## config.mk

```make
export PLATFORM = asap7
export DESIGN_NAME = muldiv_seq
export DESIGN_NICKNAME = d
export VERILOG_FILES = /design/src/rtl/muldiv_seq.sv
export SDC_FILE = /design/constraint.sdc
export NUM_CORES = 1
export LEC_CHECK = 0
export BUFFER_PORTS_ARGS = -buffer_cell BUFx2_ASAP7_75t_R
export CAP_MARGIN = 10
export CORE_MARGIN = 2
export CORE_UTILIZATION = 45
export CORNER = BC
export DETAILED_ROUTE_END_ITERATION = 16
export PLACE_DENSITY = 0.63
export SLEW_MARGIN = 20
export SYNTH_ARGS = -nofsm -noshare
export SYNTH_HDL_FRONTEND = slang
export SYNTH_SLANG_ARGS = --single-unit
```

## constraint.sdc

```tcl
# times in ps, capacitances in fF
create_clock -name clk -period 635 [get_ports clk]
set_input_delay 31.75 -clock clk [delete_from_list [all_inputs] [get_ports clk]]
set_output_delay 31.75 -clock clk [all_outputs]
set_load 10 [all_outputs]
```

## src/rtl/muldiv_seq.sv

```systemverilog
// Iterative RV32M multiply/divide sequencer.
// Radix-2 shift-add multiply or restoring divide over XLEN cycles on operand
// magnitudes; the sign is applied once in FIX. Divide-by-zero and signed
// overflow are resolved at accept and skip straight to DONE.
module muldiv_seq #(
  parameter int XLEN = 32
) (
  input  logic            clk,
  input  logic            reset,
  input  logic            valid_i,
  input  logic [2:0]      funct3_i,
  input  logic [XLEN-1:0] rs1_i,
  input  logic [XLEN-1:0] rs2_i,
  input  logic            kill_i,
  output logic            ready_o,
  output logic            busy_o,
  output logic            done_o,
  output logic [XLEN-1:0] result_o
);
  localparam int CW = $clog2(XLEN);

  typedef enum logic [1:0] {IDLE, CALC, FIX, DONE} state_t;

  state_t              state, state_nxt;
  logic [CW-1:0]       cnt;
  logic [2:0]          op;
  logic                neg;
  // Multiplicand (multiply) or divisor (divide), as a magnitude.
  logic [XLEN-1:0]     opnd;
  // Multiply: {product hi, product lo / remaining multiplier bits}.
  // Divide:   {remainder, quotient / remaining dividend bits}.
  logic [2*XLEN-1:0]   acc, acc_nxt;

  logic                accept, is_div, sgn_a, sgn_b, neg_a, neg_b;
  logic                div_zero, div_ovf, special;
  logic [XLEN-1:0]     mag_a, mag_b, special_res, fix_res;
  logic [XLEN:0]       sum, sh, diff;
  logic [2*XLEN-1:0]   prod;

  // kill_i in IDLE suppresses an accept in the same cycle.
  assign accept   = (state == IDLE) && valid_i && !kill_i;
  assign is_div   = funct3_i[2];
  assign sgn_a    = (funct3_i == 3'b001) || (funct3_i == 3'b010) ||
                    (funct3_i == 3'b100) || (funct3_i == 3'b110);
  assign sgn_b    = (funct3_i == 3'b001) || (funct3_i == 3'b100) ||
                    (funct3_i == 3'b110);
  assign neg_a    = sgn_a && rs1_i[XLEN-1];
  assign neg_b    = sgn_b && rs2_i[XLEN-1];
  assign mag_a    = neg_a ? -rs1_i : rs1_i;
  assign mag_b    = neg_b ? -rs2_i : rs2_i;
  assign div_zero = is_div && (rs2_i == '0);
  assign div_ovf  = is_div && !funct3_i[0] && (rs2_i == '1) &&
                    (rs1_i == {1'b1, {(XLEN-1){1'b0}}});
  assign special  = div_zero || div_ovf;
  // funct3[1] distinguishes REM* from DIV*.
  assign special_res = div_zero ? (funct3_i[1] ? rs1_i : '1)
                                : (funct3_i[1] ? '0 : rs1_i);

  // State register
  always_ff @(posedge clk) begin
    if (reset) state <= IDLE;
    else       state <= state_nxt;
  end

  // Next-state logic; kill aborts any busy state back to IDLE
  always_comb begin
    state_nxt = state;
    case (state)
      IDLE: if (accept) state_nxt = special ? DONE : CALC;
      CALC: if (kill_i) state_nxt = IDLE;
            else if (cnt == '0) state_nxt = FIX;
      FIX:  state_nxt = kill_i ? IDLE : DONE;
      DONE: state_nxt = IDLE;
      default: state_nxt = IDLE;
    endcase
  end

  // Handshake outputs; a kill in DONE swallows the done pulse
  always_comb begin
    ready_o = (state == IDLE);
    busy_o  = (state != IDLE);
    done_o  = (state == DONE) && !kill_i;
  end

  // One iteration of shift-add multiply or restoring divide
  always_comb begin
    sum  = {1'b0, acc[2*XLEN-1:XLEN]} + (acc[0] ? {1'b0, opnd} : '0);
    sh   = {acc[2*XLEN-1:XLEN], acc[XLEN-1]};
    diff = sh - {1'b0, opnd};
    if (op[2])
      acc_nxt = diff[XLEN] ? {sh[XLEN-1:0],   acc[XLEN-2:0], 1'b0}
                           : {diff[XLEN-1:0], acc[XLEN-2:0], 1'b1};
    else
      acc_nxt = {sum, acc[XLEN-1:1]};
  end

  // Sign fix-up and result select
  always_comb begin
    prod = neg ? -acc : acc;
    case (op)
      3'b000:                 fix_res = prod[XLEN-1:0];
      3'b001, 3'b010, 3'b011: fix_res = prod[2*XLEN-1:XLEN];
      3'b100, 3'b101:         fix_res = neg ? -acc[XLEN-1:0] : acc[XLEN-1:0];
      default:                fix_res = neg ? -acc[2*XLEN-1:XLEN] : acc[2*XLEN-1:XLEN];
    endcase
  end

  // Operand latch at accept, iteration in CALC, result write on FIX->DONE
  always_ff @(posedge clk) begin
    if (reset) begin
      cnt      <= '0;
      op       <= '0;
      neg      <= 1'b0;
      opnd     <= '0;
      acc      <= '0;
      result_o <= '0;
    end else if (accept) begin
      op   <= funct3_i;
      neg  <= (funct3_i == 3'b110) ? neg_a : (neg_a ^ neg_b);
      cnt  <= CW'(XLEN-1);
      opnd <= is_div ? mag_b : mag_a;
      acc  <= {{XLEN{1'b0}}, (is_div ? mag_a : mag_b)};
      if (special) result_o <= special_res;
    end else if (state == CALC) begin
      acc <= acc_nxt;
      cnt <= cnt - 1'b1;
    end else if (state == FIX && !kill_i) begin
      result_o <= fix_res;
    end
  end
endmodule

```

=== Word-level counts from Yosys, hierarchy flattened ===
Cells that the tools add are included.

* Flip-flop bits (word level): 139
* Input bits: 71
* Output and inout bits: 35
* Word-level logic and storage cells: 94

* Add/subtract/negate cells: 8
* Eq/ne operators: 18
* Mux-type cells: 29
* Bitwise logic cells: 1
* Reduce and logical (&&, ||, !) cells: 30

{| class="wikitable"
|+ Operator list
! cell !! number
|-
| 2-to-1 mux 32 bit || 16
|-
| 2-to-1 mux 64 bit || 3
|-
| negation 32 bit || 4
|-
| case mux 32 bit (3 select lines) || 1
|-
| equality test 32 bit, second input constant || 2
|-
| negation 64 bit || 1
|-
| adder 32 x 32 -> 33 bit || 1
|-
| subtractor 33 x 32 -> 33 bit || 1
|-
| zero test 32 bit || 1
|-
| equality test 3 bit, second input constant || 4
|-
| logical AND 1 bit || 10
|-
| 2-to-1 mux 2 bit || 5
|-
| 2-to-1 mux 5 bit || 2
|-
| equality test 3 x 2 -> 1 bit, second input constant || 3
|-
| case mux 2 bit (4 select lines) || 1
|-
| equality test 3 x 1 -> 1 bit, second input constant || 2
|-
| logical OR 1 bit || 6
|-
| nonzero test 2 bit || 3
|-
| zero test 5 bit || 1
|-
| subtractor 5 x 1 -> 5 bit, second input constant || 1
|-
| equality test 2 bit, second input constant || 2
|-
| != test 2 x 1 -> 1 bit, second input constant || 2
|-
| OR reduction 2 bit || 2
|-
| zero test 3 bit || 1
|-
| 10 further kinds || 11
|}

=== Depth between registers and ports, before layout ===
Gate-level depths: netlist (run 1).

* Depth after elaboration: 8
* Gate-level depth with buffers: 21
* Depth with buffers taken out: 13

=== Worst setup path before layout (run 1) ===
Ideal clock, no wire load.

* Path type: flip-flop to flip-flop
* Start: reg acc[0]
* End: reg acc[53]
* Library setup time: 10.1 ps
* Data arrival time: 486.6 ps
* Data required time: 624.9 ps
* Slack: 138.3 ps
* Cell stages (with the launch flop): 22
* Path buffers: 8
* Clock period less this slack: 496.7 ps
* Path through: DFFHQNx1 BUFx3 BUFx2 BUFx3 BUFx3 BUFx2 BUFx2 BUFx3 BUFx2 OR2x2 FAx1 INVx1 OR4x1 OA21x2 AO31x2 AO21x1 OA22x2 OA31x2 XNOR2x2 AO21x1 AO221x1 OA211x2

* Cells in the longest elaborated chain, start to end: 3

{| class="wikitable"
|+ RTL lines
! item !! RTL line !! RTL
|-
| start: declaration || 32 || <nowiki>logic [2*XLEN-1:0] acc, acc_nxt;</nowiki>
|-
| start signal: assignment || 122 || <nowiki>acc <= {{XLEN{1'b0}}, (is_div ? mag_a : mag_b)};</nowiki>
|-
| start signal: assignment || 125 || <nowiki>acc <= acc_nxt;</nowiki>
|-
| 2-to-1 mux 32 bit || 87 || <nowiki>sum = {1'b0, acc[2*XLEN-1:XLEN]} + (acc[0] ? {1'b0, opnd} : '0);</nowiki>
|-
| adder 32 x 32 -> 33 bit || 87 ||
|-
| 2-to-1 mux 64 bit || 90 || <nowiki>if (op[2])</nowiki>
|}

No other way between the ends.
A chain may end at the register's enable or synchronous reset.

=== Worst setup path in the final report (run 1) ===
* Start: reg acc[33]
* End: reg acc[61]

* Cells in the longest elaborated chain, start to end: 3
* Elaborated cells on any way between the ends: 4
* Classes of those cells: add/sub (2); mux (2)

{| class="wikitable"
|+ RTL lines
! item !! RTL line !! RTL
|-
| subtractor 33 x 32 -> 33 bit || 89 || <nowiki>diff = sh - {1'b0, opnd};</nowiki>
|-
| 2-to-1 mux 64 bit || 91 || <nowiki>acc_nxt = diff[XLEN] ? {sh[XLEN-1:0], acc[XLEN-2:0], 1'b0}</nowiki>
|-
| 2-to-1 mux 64 bit * || 90 ||
|}

Mark *: on every way between the ends. The rest lies on a longest branch, timed or not.

==> summary.md, run 1 <==
| Metric | Value |
|---|---|
| Outcome | finished clean |
| H-tree depth | 4 |
| Fin crit share | 75.2% |
| Clk buf depth | 2 |
| Hold WC Path Type | primary input to flip-flop |
| Synth top area cells | DFFHQNx1 (15%), XNOR2x2 (14%), AO21x1 (8.3%), OA211x2 (5.6%), AND2x2 (5.5%) |
| Die Width | 28.4 µm |
| Max-slew violations | 0 |
| CP top delay family | simple AND/OR/NAND/NOR gates |
| RSZ-0062 raised after global routing | no |
| Rows | 89 |
| Setup TNS | 0 ps |
| Reg-to-Reg End | acc[61] |
| Final hold vios | 0 |
| DP HPWL | 5.79 mm |
| Slew at the pin with the worst max-slew slack | 280 ps |
| CP Class | flip-flop to flip-flop |
| Cell count after synthesis | 2327 |
| Clk root buf | BUFx8 |
| Synth Warn # | 1 |
| FILL cells | 2967 |
| Initial Util | 45.9% |
| Crit-path cells | INVx1 > OA22x2 > AO211x2 > AND3x1 > OR3x1 > AO21x1 > AO32x1 > NOR2x1 > OR4x1 > XNOR2x2 > OA21x2 |
| Num CTS Buffers | 17 |
| WL M4 | 857 µm |
| Antenna Diode Count | 0 |
| CORE AREA | 584 µm² |
| Total wire length | 7.57 mm |
| Router iterations before antenna repair | 5 |
| Crit path DAT | 527 ps |
| Proportion of netlist area held by the largest area contributor | 15.1% |
| Cell count of the worst reg-to-reg path | 11 |
| Syn nets | 2400 |
| Worst Skew | 9.89 ps |
| Wl on M2 | 2.85 mm |
| Vias | 22265 |
| Residual DRC | 0 |
| Worst-path clk slew | 10 ps |
| Setup violators final | 0 |
| M3 wire len | 3.58 mm |
| GPL Wtd Cong | 0.621 |
| GRT overflow | 0 |
| Clock Latency Late Sink | 66 ps |
| Post CTS Setup Buffer Count | 0 |
| Share of layout cells above drive strength 1 | 43.9% |
| PD cells | 6090 mW/mm² |
| Worst Hold Path EP | state[0] |
| Startpoint types | flip-flop |
| Port-buffer cells | 105 |
| FFs w/ async S/R, synth | 0% |
| Leakage | 0.199 µW |
| WP buf/inv | 1 |
| CTS tree | done |
| Vias in the first global route | 18979 |
| Worst path required time | 685 ps |
| Hold_sp | valid_i |
| # clock sinks | 139 |
| Critical-path top delay cell | NOR2x1 |
| Sequential fraction of the synthesis area | 15.1% |
| Final ANT Viol Nets | 0 |
| Crit. End Element | flip-flop |
| Drt via density | 9.11 |
| Max-cap violation count | 0 |
| Iter 0 DRT Violations | 672 |
| Syn_area_per_cell | 0.115 µm² |
| Top FF cell, synth | DFFHQNx1 |
| Final Critical Period | 478 ps |
| Finished Layout Cells | 2443 |
| Worst IR Drop VDD | 3330 µV |
| All-layer global routing usage | 10.9% |
| Crit-path max FO | 20 |
| Reg area | 40.6 µm² |
| Largest net degree at the start of global routing | 78 |
| FF-to-FF setup slack | 157 ps |
| Area grow syn2layout | 2.51% |
| Nets | 2325 |
| Slowest stage delay, CP | 77 ps |
| WHS Path Cells | 3 |
| First-pass GRT wire length | 11.1 mm |
| Netlist Area Pre-Place | 268 µm² |
| Slew headroom | 12.5% |
| Io pins | 106 |
| R2r startpoint | acc[33] |
| Die H | 28.4 µm |
| Flops & latches, synth | 139 |
| Placed Cells | 2409 |
| Synth unique cells | 41 |
| Fmax | 2.09 GHz |
| Area of the multi-input gates | 206 µm² |
| Leading area contributor after synthesis | DFFHQNx1 |
| Drt wl/cell | 3.10 µm |
| Die outline area | 807 µm² |
==> how the worst max path moves through the flow <==
stage | depth (start not counted) | start | endpoint
global route | 12 | acc[31] | acc[61]
global placement | 12 | acc[31] | acc[61]
CTS | 12 | acc[31] | acc[61]
finish | 11 | acc[33] | acc[61]
detailed placement | 12 | acc[31] | acc[61]
floorplan | 21 | acc[0] | acc[53]
==> power by group <==
group,internal [µW],switching (µW)
registers,360,66.8
clock network,360,174
logic,387,325
total,1110,567
==> synthesized netlist by cell type, types with 18 or more instances <==
| cell | count |
|---|---|
| XNOR2x2 | 227 |
| AND3x1 | 90 |
| OR4x1 | 33 |
| AND2x2 | 169 |
| NOR2x1 | 104 |
| AO32x1 | 18 |
| OA21x2 | 115 |
| AND4x1 | 30 |
| OR5x1 | 21 |
| OR3x1 | 100 |
| OR2x2 | 66 |
| BUFx2 | 197 |
| MAJx2 | 68 |
| OAI21x1 | 37 |
| AOI211x1 | 30 |
| INVx1 | 141 |
| XOR2x2 | 34 |
| AOI21x1 | 53 |
| DFFHQNx1 | 139 |
| OA211x2 | 129 |
| AO221x1 | 64 |
| AO21x1 | 254 |
| NAND2x1 | 112 |
==> layer usage <==
layer / part of all wire (%) / GRT usage (%) / vias to the layer above
M4: 11 / 3.36 / 172
M1: - / - / 8117
M3: 47 / 21.6 / 1584
M5: 3.7 / 2.93 / 4
M7: 0 / 0 / -
M6: 0.026 / 0 / 0
M2: 38 / 25.3 / 12388
==> cell type report <==
class	count	area share (%)
tap	178	1.89
clock inverter	7	0.255
multi-input combinational	1836	74.8
timing repair buffer	117	3.20
clock buffer	25	2.81
inverter	141	2.25
sequential	139	14.8
==> worst min-delay path, delay by kind of cell <==
kind	cells	cell delay, ps
AOI/OAI and AO/OA	2	32
buffers and inverters	1	12
==> through the flow <==
stage | total power [µW] | setup WS (ps) | cell area [µm²] | util [%] | hold slack [ps]
6_report | 1670 | 157 | 275 | 47.0 | 5.58
5_1_grt | 1710 | 146 | 275 | 47.0 | 1.82
4_1_cts | 1670 | 167 | 275 | 47.0 | 0.0302
3_5_place_dp | 1140 | 167 | 266 | 45.6 | 41.3
3_3_place_gp | 1130 | 173 | 266 | 45.6 | 41.4
2_1_floorplan | 1050 | 138 | 268 | - | 39.0
==> logic make-up after synthesis <==
logic type / Yosys count / share of synthesized area, %
xor gates and xnor gates: 266 / 15.9
buffers and inverters: 352 / 8.18
DFF: 139 / 15.1
AOI/OAI and AO/OA: 750 / 31.8
and+or+nand+nor: 750 / 25.5
adders and majority gates: 70 / 3.48
==> flip-flops by register name, indices dropped and copies added (netlist names) <==
register,count
result_o,32
neg,1
state,2
acc,64
cnt,5
op,3
opnd,32
==> cells in the final DEF (no fill, tap or decap), types with 8 or more instances in the layout <==
cell type / count
AO221x1: 64
MAJx2: 68
NOR3x1: 8
AND2x2: 169
AOI211x1: 30
XNOR2x2: 227
NOR2x1: 104
OA21x2: 115
BUFx16f: 16
OA211x2: 129
AO32x1: 18
OR2x2: 66
OR3x1: 99
BUFx2: 108
AO21x1: 254
INVx1: 140
BUFx3: 8
NAND2x1: 112
OAI21x1: 37
AOI22x1: 8
OR5x1: 21
DFFHQNx1: 136
AOI21x1: 53
OA22x2: 11
XOR2x2: 34
AND3x1: 89
OR4x1: 33
AND4x1: 30
AND5x1: 15
==> timing repair <==
action,in CTS,in global routing
hold buffers,2,0
gates resized for setup,0,0
hold endpoints to repair,3,0
(Power assumes the default switching activity.)
==> inputs of run 2 (changes only) <==
--- a/config.mk
+++ b/config.mk
@@ -11,7 +11,7 @@
 export CORE_UTILIZATION = 45
 export CORNER = BC
 export DETAILED_ROUTE_END_ITERATION = 16
-export PLACE_DENSITY = 0.63
+export PLACE_DENSITY = 0.65
 export SLEW_MARGIN = 20
 export SYNTH_ARGS = -nofsm -noshare
 export SYNTH_HDL_FRONTEND = slang
==> constraint.sdc (replaced) <==
# times in ps, capacitances in fF
create_clock -name clk -period 410 [get_ports clk]
set_input_delay 20.5 -clock clk [delete_from_list [all_inputs] [get_ports clk]]
set_output_delay 20.5 -clock clk [all_outputs]
set_load 10 [all_outputs]
==> summary.md, run 2 (synthesis results as in run 1) <==
| Metric | Value |
|---|---|
| Drt wl/cell | 3.00 µm (-3.2%) |
| Clk root buf | BUFx8 |
| PD cells | 9040 mW/mm² (+48%) |
| Worst path required time | 456 ps (-229 ps) |
| Crit-path max FO | 9 (-55%) |
| Die Width | 28.4 µm (unchanged) |
| RSZ-0062 raised after global routing | no |
| Fin crit share | 95.4% (+20 points) |
| H-tree depth | 4 (unchanged) |
| Slew headroom | 17.0% (+4.5 points) |
| Crit. End Element | flip-flop |
| Rows | 89 (unchanged) |
| Antenna Diode Count | 0 (unchanged) |
| Final Critical Period | 391 ps (-86.5 ps) |
| # clock sinks | 139 (unchanged) |
| Fin area | 283 µm² (+2.9%) |
| Finished Layout Cells | 2540 (+4.0%) |
| Area grow syn2layout | 5.45% |
| Hold WC Path Type | primary input to flip-flop |
| GPL Wtd Cong | 0.651 (+4.9%) |
| Max-cap violation count | 0 (unchanged) |
| Clock Latency Late Sink | 63 ps (-2 ps) |
| Largest regs | acc x64, opnd x32, result_o x32 |
| Worst IR Drop VDD | 4070 µV (+22%) |
| GRT overflow | 0 (unchanged) |
| CORE AREA | 584 µm² (unchanged) |
| Fmax | 2.56 GHz (+22%) |
| Final hold vios | 0 (unchanged) |
| Crit-path cells | INVx1 > AND2x2 > FAx1 > AO21x1 > AO211x2 > AND3x1 > OR3x1 > AO21x1 > AO32x1 > NOR2x1 > BUFx3 > AO21x1 > OA211x2 > NOR2x1 |
| Final ANT Viol Nets | 0 (unchanged) |
| Worst-path clk slew | 11 ps (about the same) |
| Max-slew violations | 0 (unchanged) |
| Vias in the first global route | 19393 (+2.2%) |
| Most used cell, CP | AO21x1 |
| Port-buffer cells | 105 (unchanged) |
| Router iterations before antenna repair | 4 (-1) |
| Io pins | 106 (unchanged) |
| Placement Cell Area | 273 µm² (+2.7%) |
| Register name with the most flops | acc |
| Setup TNS | 0 ps (unchanged) |
| Max reg flops | 64 (unchanged) |
| Fin worst setup slack | 18.9 ps (-139 ps) |
| All-layer global routing usage | 11.0% (+0.063 points) |
| Slew at the pin with the worst max-slew slack | 266 ps (-14.4 ps) |
| Worst Skew | 6.73 ps (-3.16 ps) |
| Outcome | finished clean |
| Slowest stage delay, CP | 49 ps (-28 ps) |
| Iter 0 DRT Violations | 606 (-9.8%) |
| DP HPWL | 6.00 mm (+3.6%) |
| Post-placement setup slack | 27.1 ps (-140 ps) |
| Most common cell after layout, fill and taps aside | AO21x1 |
| Vias | 22599 (+1.5%) |
| Initial Util | 45.9% (unchanged) |
| Post CTS Setup Buffer Count | 0 (unchanged) |
| Drt via density | 8.90 (-2.4%) |
| First-pass GRT wire length | 11.2 mm (+1.2%) |
| Clk buf depth | 2 (unchanged) |
| Crit path DAT | 437 ps (-90 ps) |
| Commonest cells after routing, fill and taps aside | AO21x1 (253), XNOR2x2 (227), AND2x2 (169) |
| Die H | 28.4 µm (unchanged) |
| CTS tree | done |
| Startpoint types | flip-flop |
| Nets | 2422 (+4.2%) |
| Largest net degree at the start of global routing | 108 (+38%) |
| FILL cells | 3022 (+1.9%) |
| Setup violators final | 0 (unchanged) |
| Num CTS Buffers | 17 (unchanged) |
| CP Class | flip-flop to flip-flop |
| Die outline area | 807 µm² (unchanged) |
| Placed Cells | 2487 (+3.2%) |
| Share of layout cells above drive strength 1 | 46.2% (+2.3 points) |
| Critical-path top delay cell | DFFHQNx1 |
| Residual DRC | 0 (unchanged) |
| Leakage | 0.209 µW (+5.0%) |
| Total wire length | 7.62 mm (+0.65%) |
-- run 2: metal layers --
layer	vias up	track usage (%)	wire (µm)
M1	8313	-	-
M2	12439	25.3	2780
M3	1682	22.3	3660
M4	165	3.15	916
M5	0	2.58	260
M6	0	0	0
M7	-	0	0
-- run 2: final timing paths --
check,startpoint,to,slack [ps],depth (start not counted)
min reg2reg,result_o[15],result_o[15],41,1
max,opnd[0],acc[0],19,14
max reg2reg,opnd[0],acc[0],19,14
min,rs2_i[17],acc[17],4,4
-- run 2: power breakdown --
| part | total (µW) | internal [µW] | switching [µW] | leakage (µW) |
|---|---|---|---|---|
| registers | 622 | 558 | 64.0 | 0.0228 |
| clock network | 767 | 511 | 257 | 0.00756 |
| logic | 1160 | 616 | 548 | 0.178 |
-- run 2: critical path: cells and delay by family, from the launching register on --
| family | cells | cell delay [ps] |
|---|---|---|
| AOI/OAI and AO/OA | 6 | 149 |
| adders and majority gates | 1 | 21 |
| buffers and inverters | 2 | 45 |
| and+or+nand+nor | 5 | 106 |
| DFF | 1 | 49 |
-- run 2: repair_timing --
action,4_1_cts,5_1_grt
gates resized for setup,0,0
hold buffers,21,0
hold endpoints to repair,23,0
-- run 2: cell type report --
class | count | area, µm² | share of cell area (%)
multi-input cells | 1836 | 206 | 72.7
flip-flops and latches | 139 | 40.6 | 14.4
repair buffers | 214 | 17.4 | 6.14
clock buffers | 26 | 7.22 | 2.55
inverters | 141 | 6.17 | 2.18
well taps | 178 | 5.19 | 1.84
clock inverters | 6 | 0.510 | 0.181
-- run 2: through the flow --
stage,total power (µW),hold slack [ps],util (%)
finish,2550,4.02,48.4
global route,2610,1.81,48.4
CTS,2540,0.100,48.4
detailed placement,1780,40.3,46.8
global placement,1770,40.4,46.8
floorplan,1640,29.4,-
==> inputs of run 3 (changes only) <==
--- a/config.mk
+++ b/config.mk
@@ -10,6 +10,7 @@
 export CORE_MARGIN = 2
 export CORE_UTILIZATION = 45
 export CORNER = BC
+export CTS_BUF_LIST = BUFx2_ASAP7_75t_R
 export DETAILED_ROUTE_END_ITERATION = 16
 export PLACE_DENSITY = 0.65
 export SLEW_MARGIN = 20
==> summary.md, run 3 (synthesis results as in run 1) <==
| Metric | Value |
|---|---|
| Commonest cells after routing, fill and taps aside | AO21x1 (253), XNOR2x2 (227), BUFx2 (194) |
| Crit path DAT | 443 ps (+7 ps) |
| Largest net degree at the start of global routing | 108 (unchanged) |
| Reg power frac | 29.6% (+5.2 points) |
| Switch share | 39.5% (+5.5 points) |
| Fin worst setup slack | 22.0 ps (+3.18 ps) |
| Residual DRC | 0 (unchanged) |
| Area grow syn2layout | 4.76% |
| Worst IR Drop VDD | 2090 µV (-49%) |
| R2r startpoint | opnd[0] |
| Vias in the first global route | 19570 (+0.91%) |
| GPL Wtd Cong | 0.651 (unchanged) |
| Max Used Layer | M6 |
| FILL cells | 3063 (+1.4%) |
| CTS tree | done |
| WHS Path Cells | 4 (unchanged) |
| Nets | 2470 (+2.0%) |
| Placement Cell Area | 273 µm² (unchanged) |
| M3 wire len | 3.69 mm (+0.79%) |
| Port-buffer cells | 105 (unchanged) |
| PD cells | 7420 mW/mm² (-18%) |
| FF-to-FF setup slack | 22 ps (+3 ps) |
| CP top delay family | compound AO/OA/AOI/OAI gates |
| P_sw | 824 µW (-5.2%) |
| RSZ-0062 raised after global routing | no |
| Die Width | 28.4 µm (unchanged) |
| # clock sinks | 139 (unchanged) |
| Most used cell, CP | AO21x1 |
| Register name with the most flops | acc |
| Clk buf depth | 2 (unchanged) |
| Slowest stage delay, CP | 54 ps (+5 ps) |
| Iter 0 DRT Violations | 593 (-2.1%) |
| Final Critical Period | 388 ps (-3.18 ps) |
| Final hold vios | 0 (unchanged) |
| H-tree depth | 4 (unchanged) |
| Initial Util | 45.9% (unchanged) |
| Crit-path cells | INVx1 > AND2x2 > FAx1 > AO21x1 > AO211x2 > AND3x1 > OR3x1 > AO21x1 > AO32x1 > NOR2x1 > BUFx3 > AO21x1 > OA211x2 > NOR2x1 |
| Die outline area | 807 µm² (unchanged) |
| Worst Skew | 6.00 ps (-0.725 ps) |
| Worst-path clk slew | 31 ps (+19 ps) |
| Power consumption | 2080 µW (-18%) |
| Cell Int Power | 1260 µW (-25%) |
| WP buf/inv | 2 (unchanged) |
| Combinational power share | 56.4% (+11 points) |
| Post-CTS Resized | 0 (unchanged) |
| WHS | 8.18 ps (+4.16 ps) |
| Critical-path top delay cell | DFFHQNx1 |
| Max reg flops | 64 (unchanged) |
| Most common cell after layout, fill and taps aside | AO21x1 |
| Setup violators final | 0 (unchanged) |
| Hold_sp | rs1_i[9] |
| Num CTS Buffers | 17 (unchanged) |
| All-layer global routing usage | 11.0% (+0.030 points) |
| Crit-path max FO | 9 (unchanged) |
| Startpoint types | flip-flop |
| Slew headroom | 18.3% (+1.3 points) |
| CORE AREA | 584 µm² (unchanged) |
| Max-cap violation count | 0 (unchanged) |
| Hold WC Path Type | primary input to flip-flop |
| Worst path required time | 465 ps (+10 ps) |
| Post CTS Setup Buffer Count | 0 (unchanged) |
| Final ANT Viol Nets | 0 (unchanged) |
| Clock power frac | 14.0% (-16 points) |
| Clk root buf | BUFx2 |
| Vias | 22798 (+0.88%) |
| Crit. End Element | flip-flop |
| Hold buffers post-CTS | 59 (+180%) |
| Clock Latency Late Sink | 67 ps (+4 ps) |
| Post-placement setup slack | 27.1 ps (unchanged) |
| Outcome | finished clean |
| GRT overflow | 0 (unchanged) |
| Cell count of the worst reg-to-reg path | 14 (unchanged) |
| Fmax | 2.58 GHz (+0.82%) |
| Slew at the pin with the worst max-slew slack | 262 ps (-4.09 ps) |
| Antenna Diode Count | 0 (unchanged) |
| WL M4 | 916 µm (unchanged) |
| Die H | 28.4 µm (unchanged) |
| Drt wl/cell | 2.95 µm (-1.5%) |
| Reg-to-Reg End | acc[0] |
| Max-slew violations | 0 (unchanged) |
| Leakage | 0.205 µW (-1.9%) |
| Worst Hold Path EP | opnd[9] |
| Wl on M2 | 2.78 mm (about the same) |
| Fin area | 281 µm² (-0.66%) |
| CP Class | flip-flop to flip-flop |
| Router iterations before antenna repair | 5 (+1) |
| First-pass GRT wire length | 11.2 mm (+0.39%) |
| Fin crit share | 94.6% (-0.77 points) |
| Drt via density | 8.81 (-0.99%) |
| Core Util, Final | 48.1% (-0.32 points) |
| Io pins | 106 (unchanged) |
| Largest regs | acc x64, opnd x32, result_o x32 |
| Rows | 89 (unchanged) |
| Share of layout cells above drive strength 1 | 47.3% (+1.1 points) |
| DP HPWL | 6.00 mm (unchanged) |
| Total wire length | 7.64 mm (+0.32%) |
-- run 3: per-stage QoR --
stage	TNS, ps	instances
after floorplan	-22.8	2327
after global placement	0	2487
after detailed placement	0	2487
after CTS	0	2578
after global routing	0	2588
final	0	2588
-- run 3: cell type report --
class                      instances  area, µm²  share of cell area, %
sequential                       139       40.6                   14.5
clock inverter                    12      0.919                  0.327
inverter                         141       6.17                   2.20
timing repair buffer             262       20.8                   7.43
multi-input combinational       1836        206                   73.2
clock buffer                      20       1.46                  0.519
tap                              178       5.19                   1.85
-- run 3: worst max-delay path by stage --
stage               startpoint       to  slack (ps)  depth (start not counted)
finish                 opnd[0]   acc[0]          22                         14
global route           opnd[0]  acc[50]          10                         14
CTS                    opnd[0]  acc[50]          24                         14
detailed placement     opnd[0]  acc[51]          27                         14
global placement       opnd[0]  acc[51]          32                         14
floorplan               acc[0]  acc[53]          -9                         21
-- run 3: power groups by stage --
| stage | clock (µW) | combinational [µW] | sequential (µW) |
|---|---|---|---|
| after global placement | 0 | 1140 | 634 |
| after detailed placement | 0 | 1140 | 635 |
| after global routing | 311 | 1210 | 619 |
| after floorplan | 0 | 1040 | 601 |
| after CTS | 291 | 1160 | 615 |
| final | 291 | 1180 | 616 |
-- run 3: routing by layer --
metal	up-vias	GRT usage, %
M3	1668	22.4
M5	4	2.49
M2	12577	25.3
M7	-	0
M4	142	3.26
M6	0	0
M1	8407	-
-- run 3: worst min-delay path: stages --
cell      delay (ps)
BUFx2             14
XNOR2x2           21
OA211x2           21
AOI211x1           8
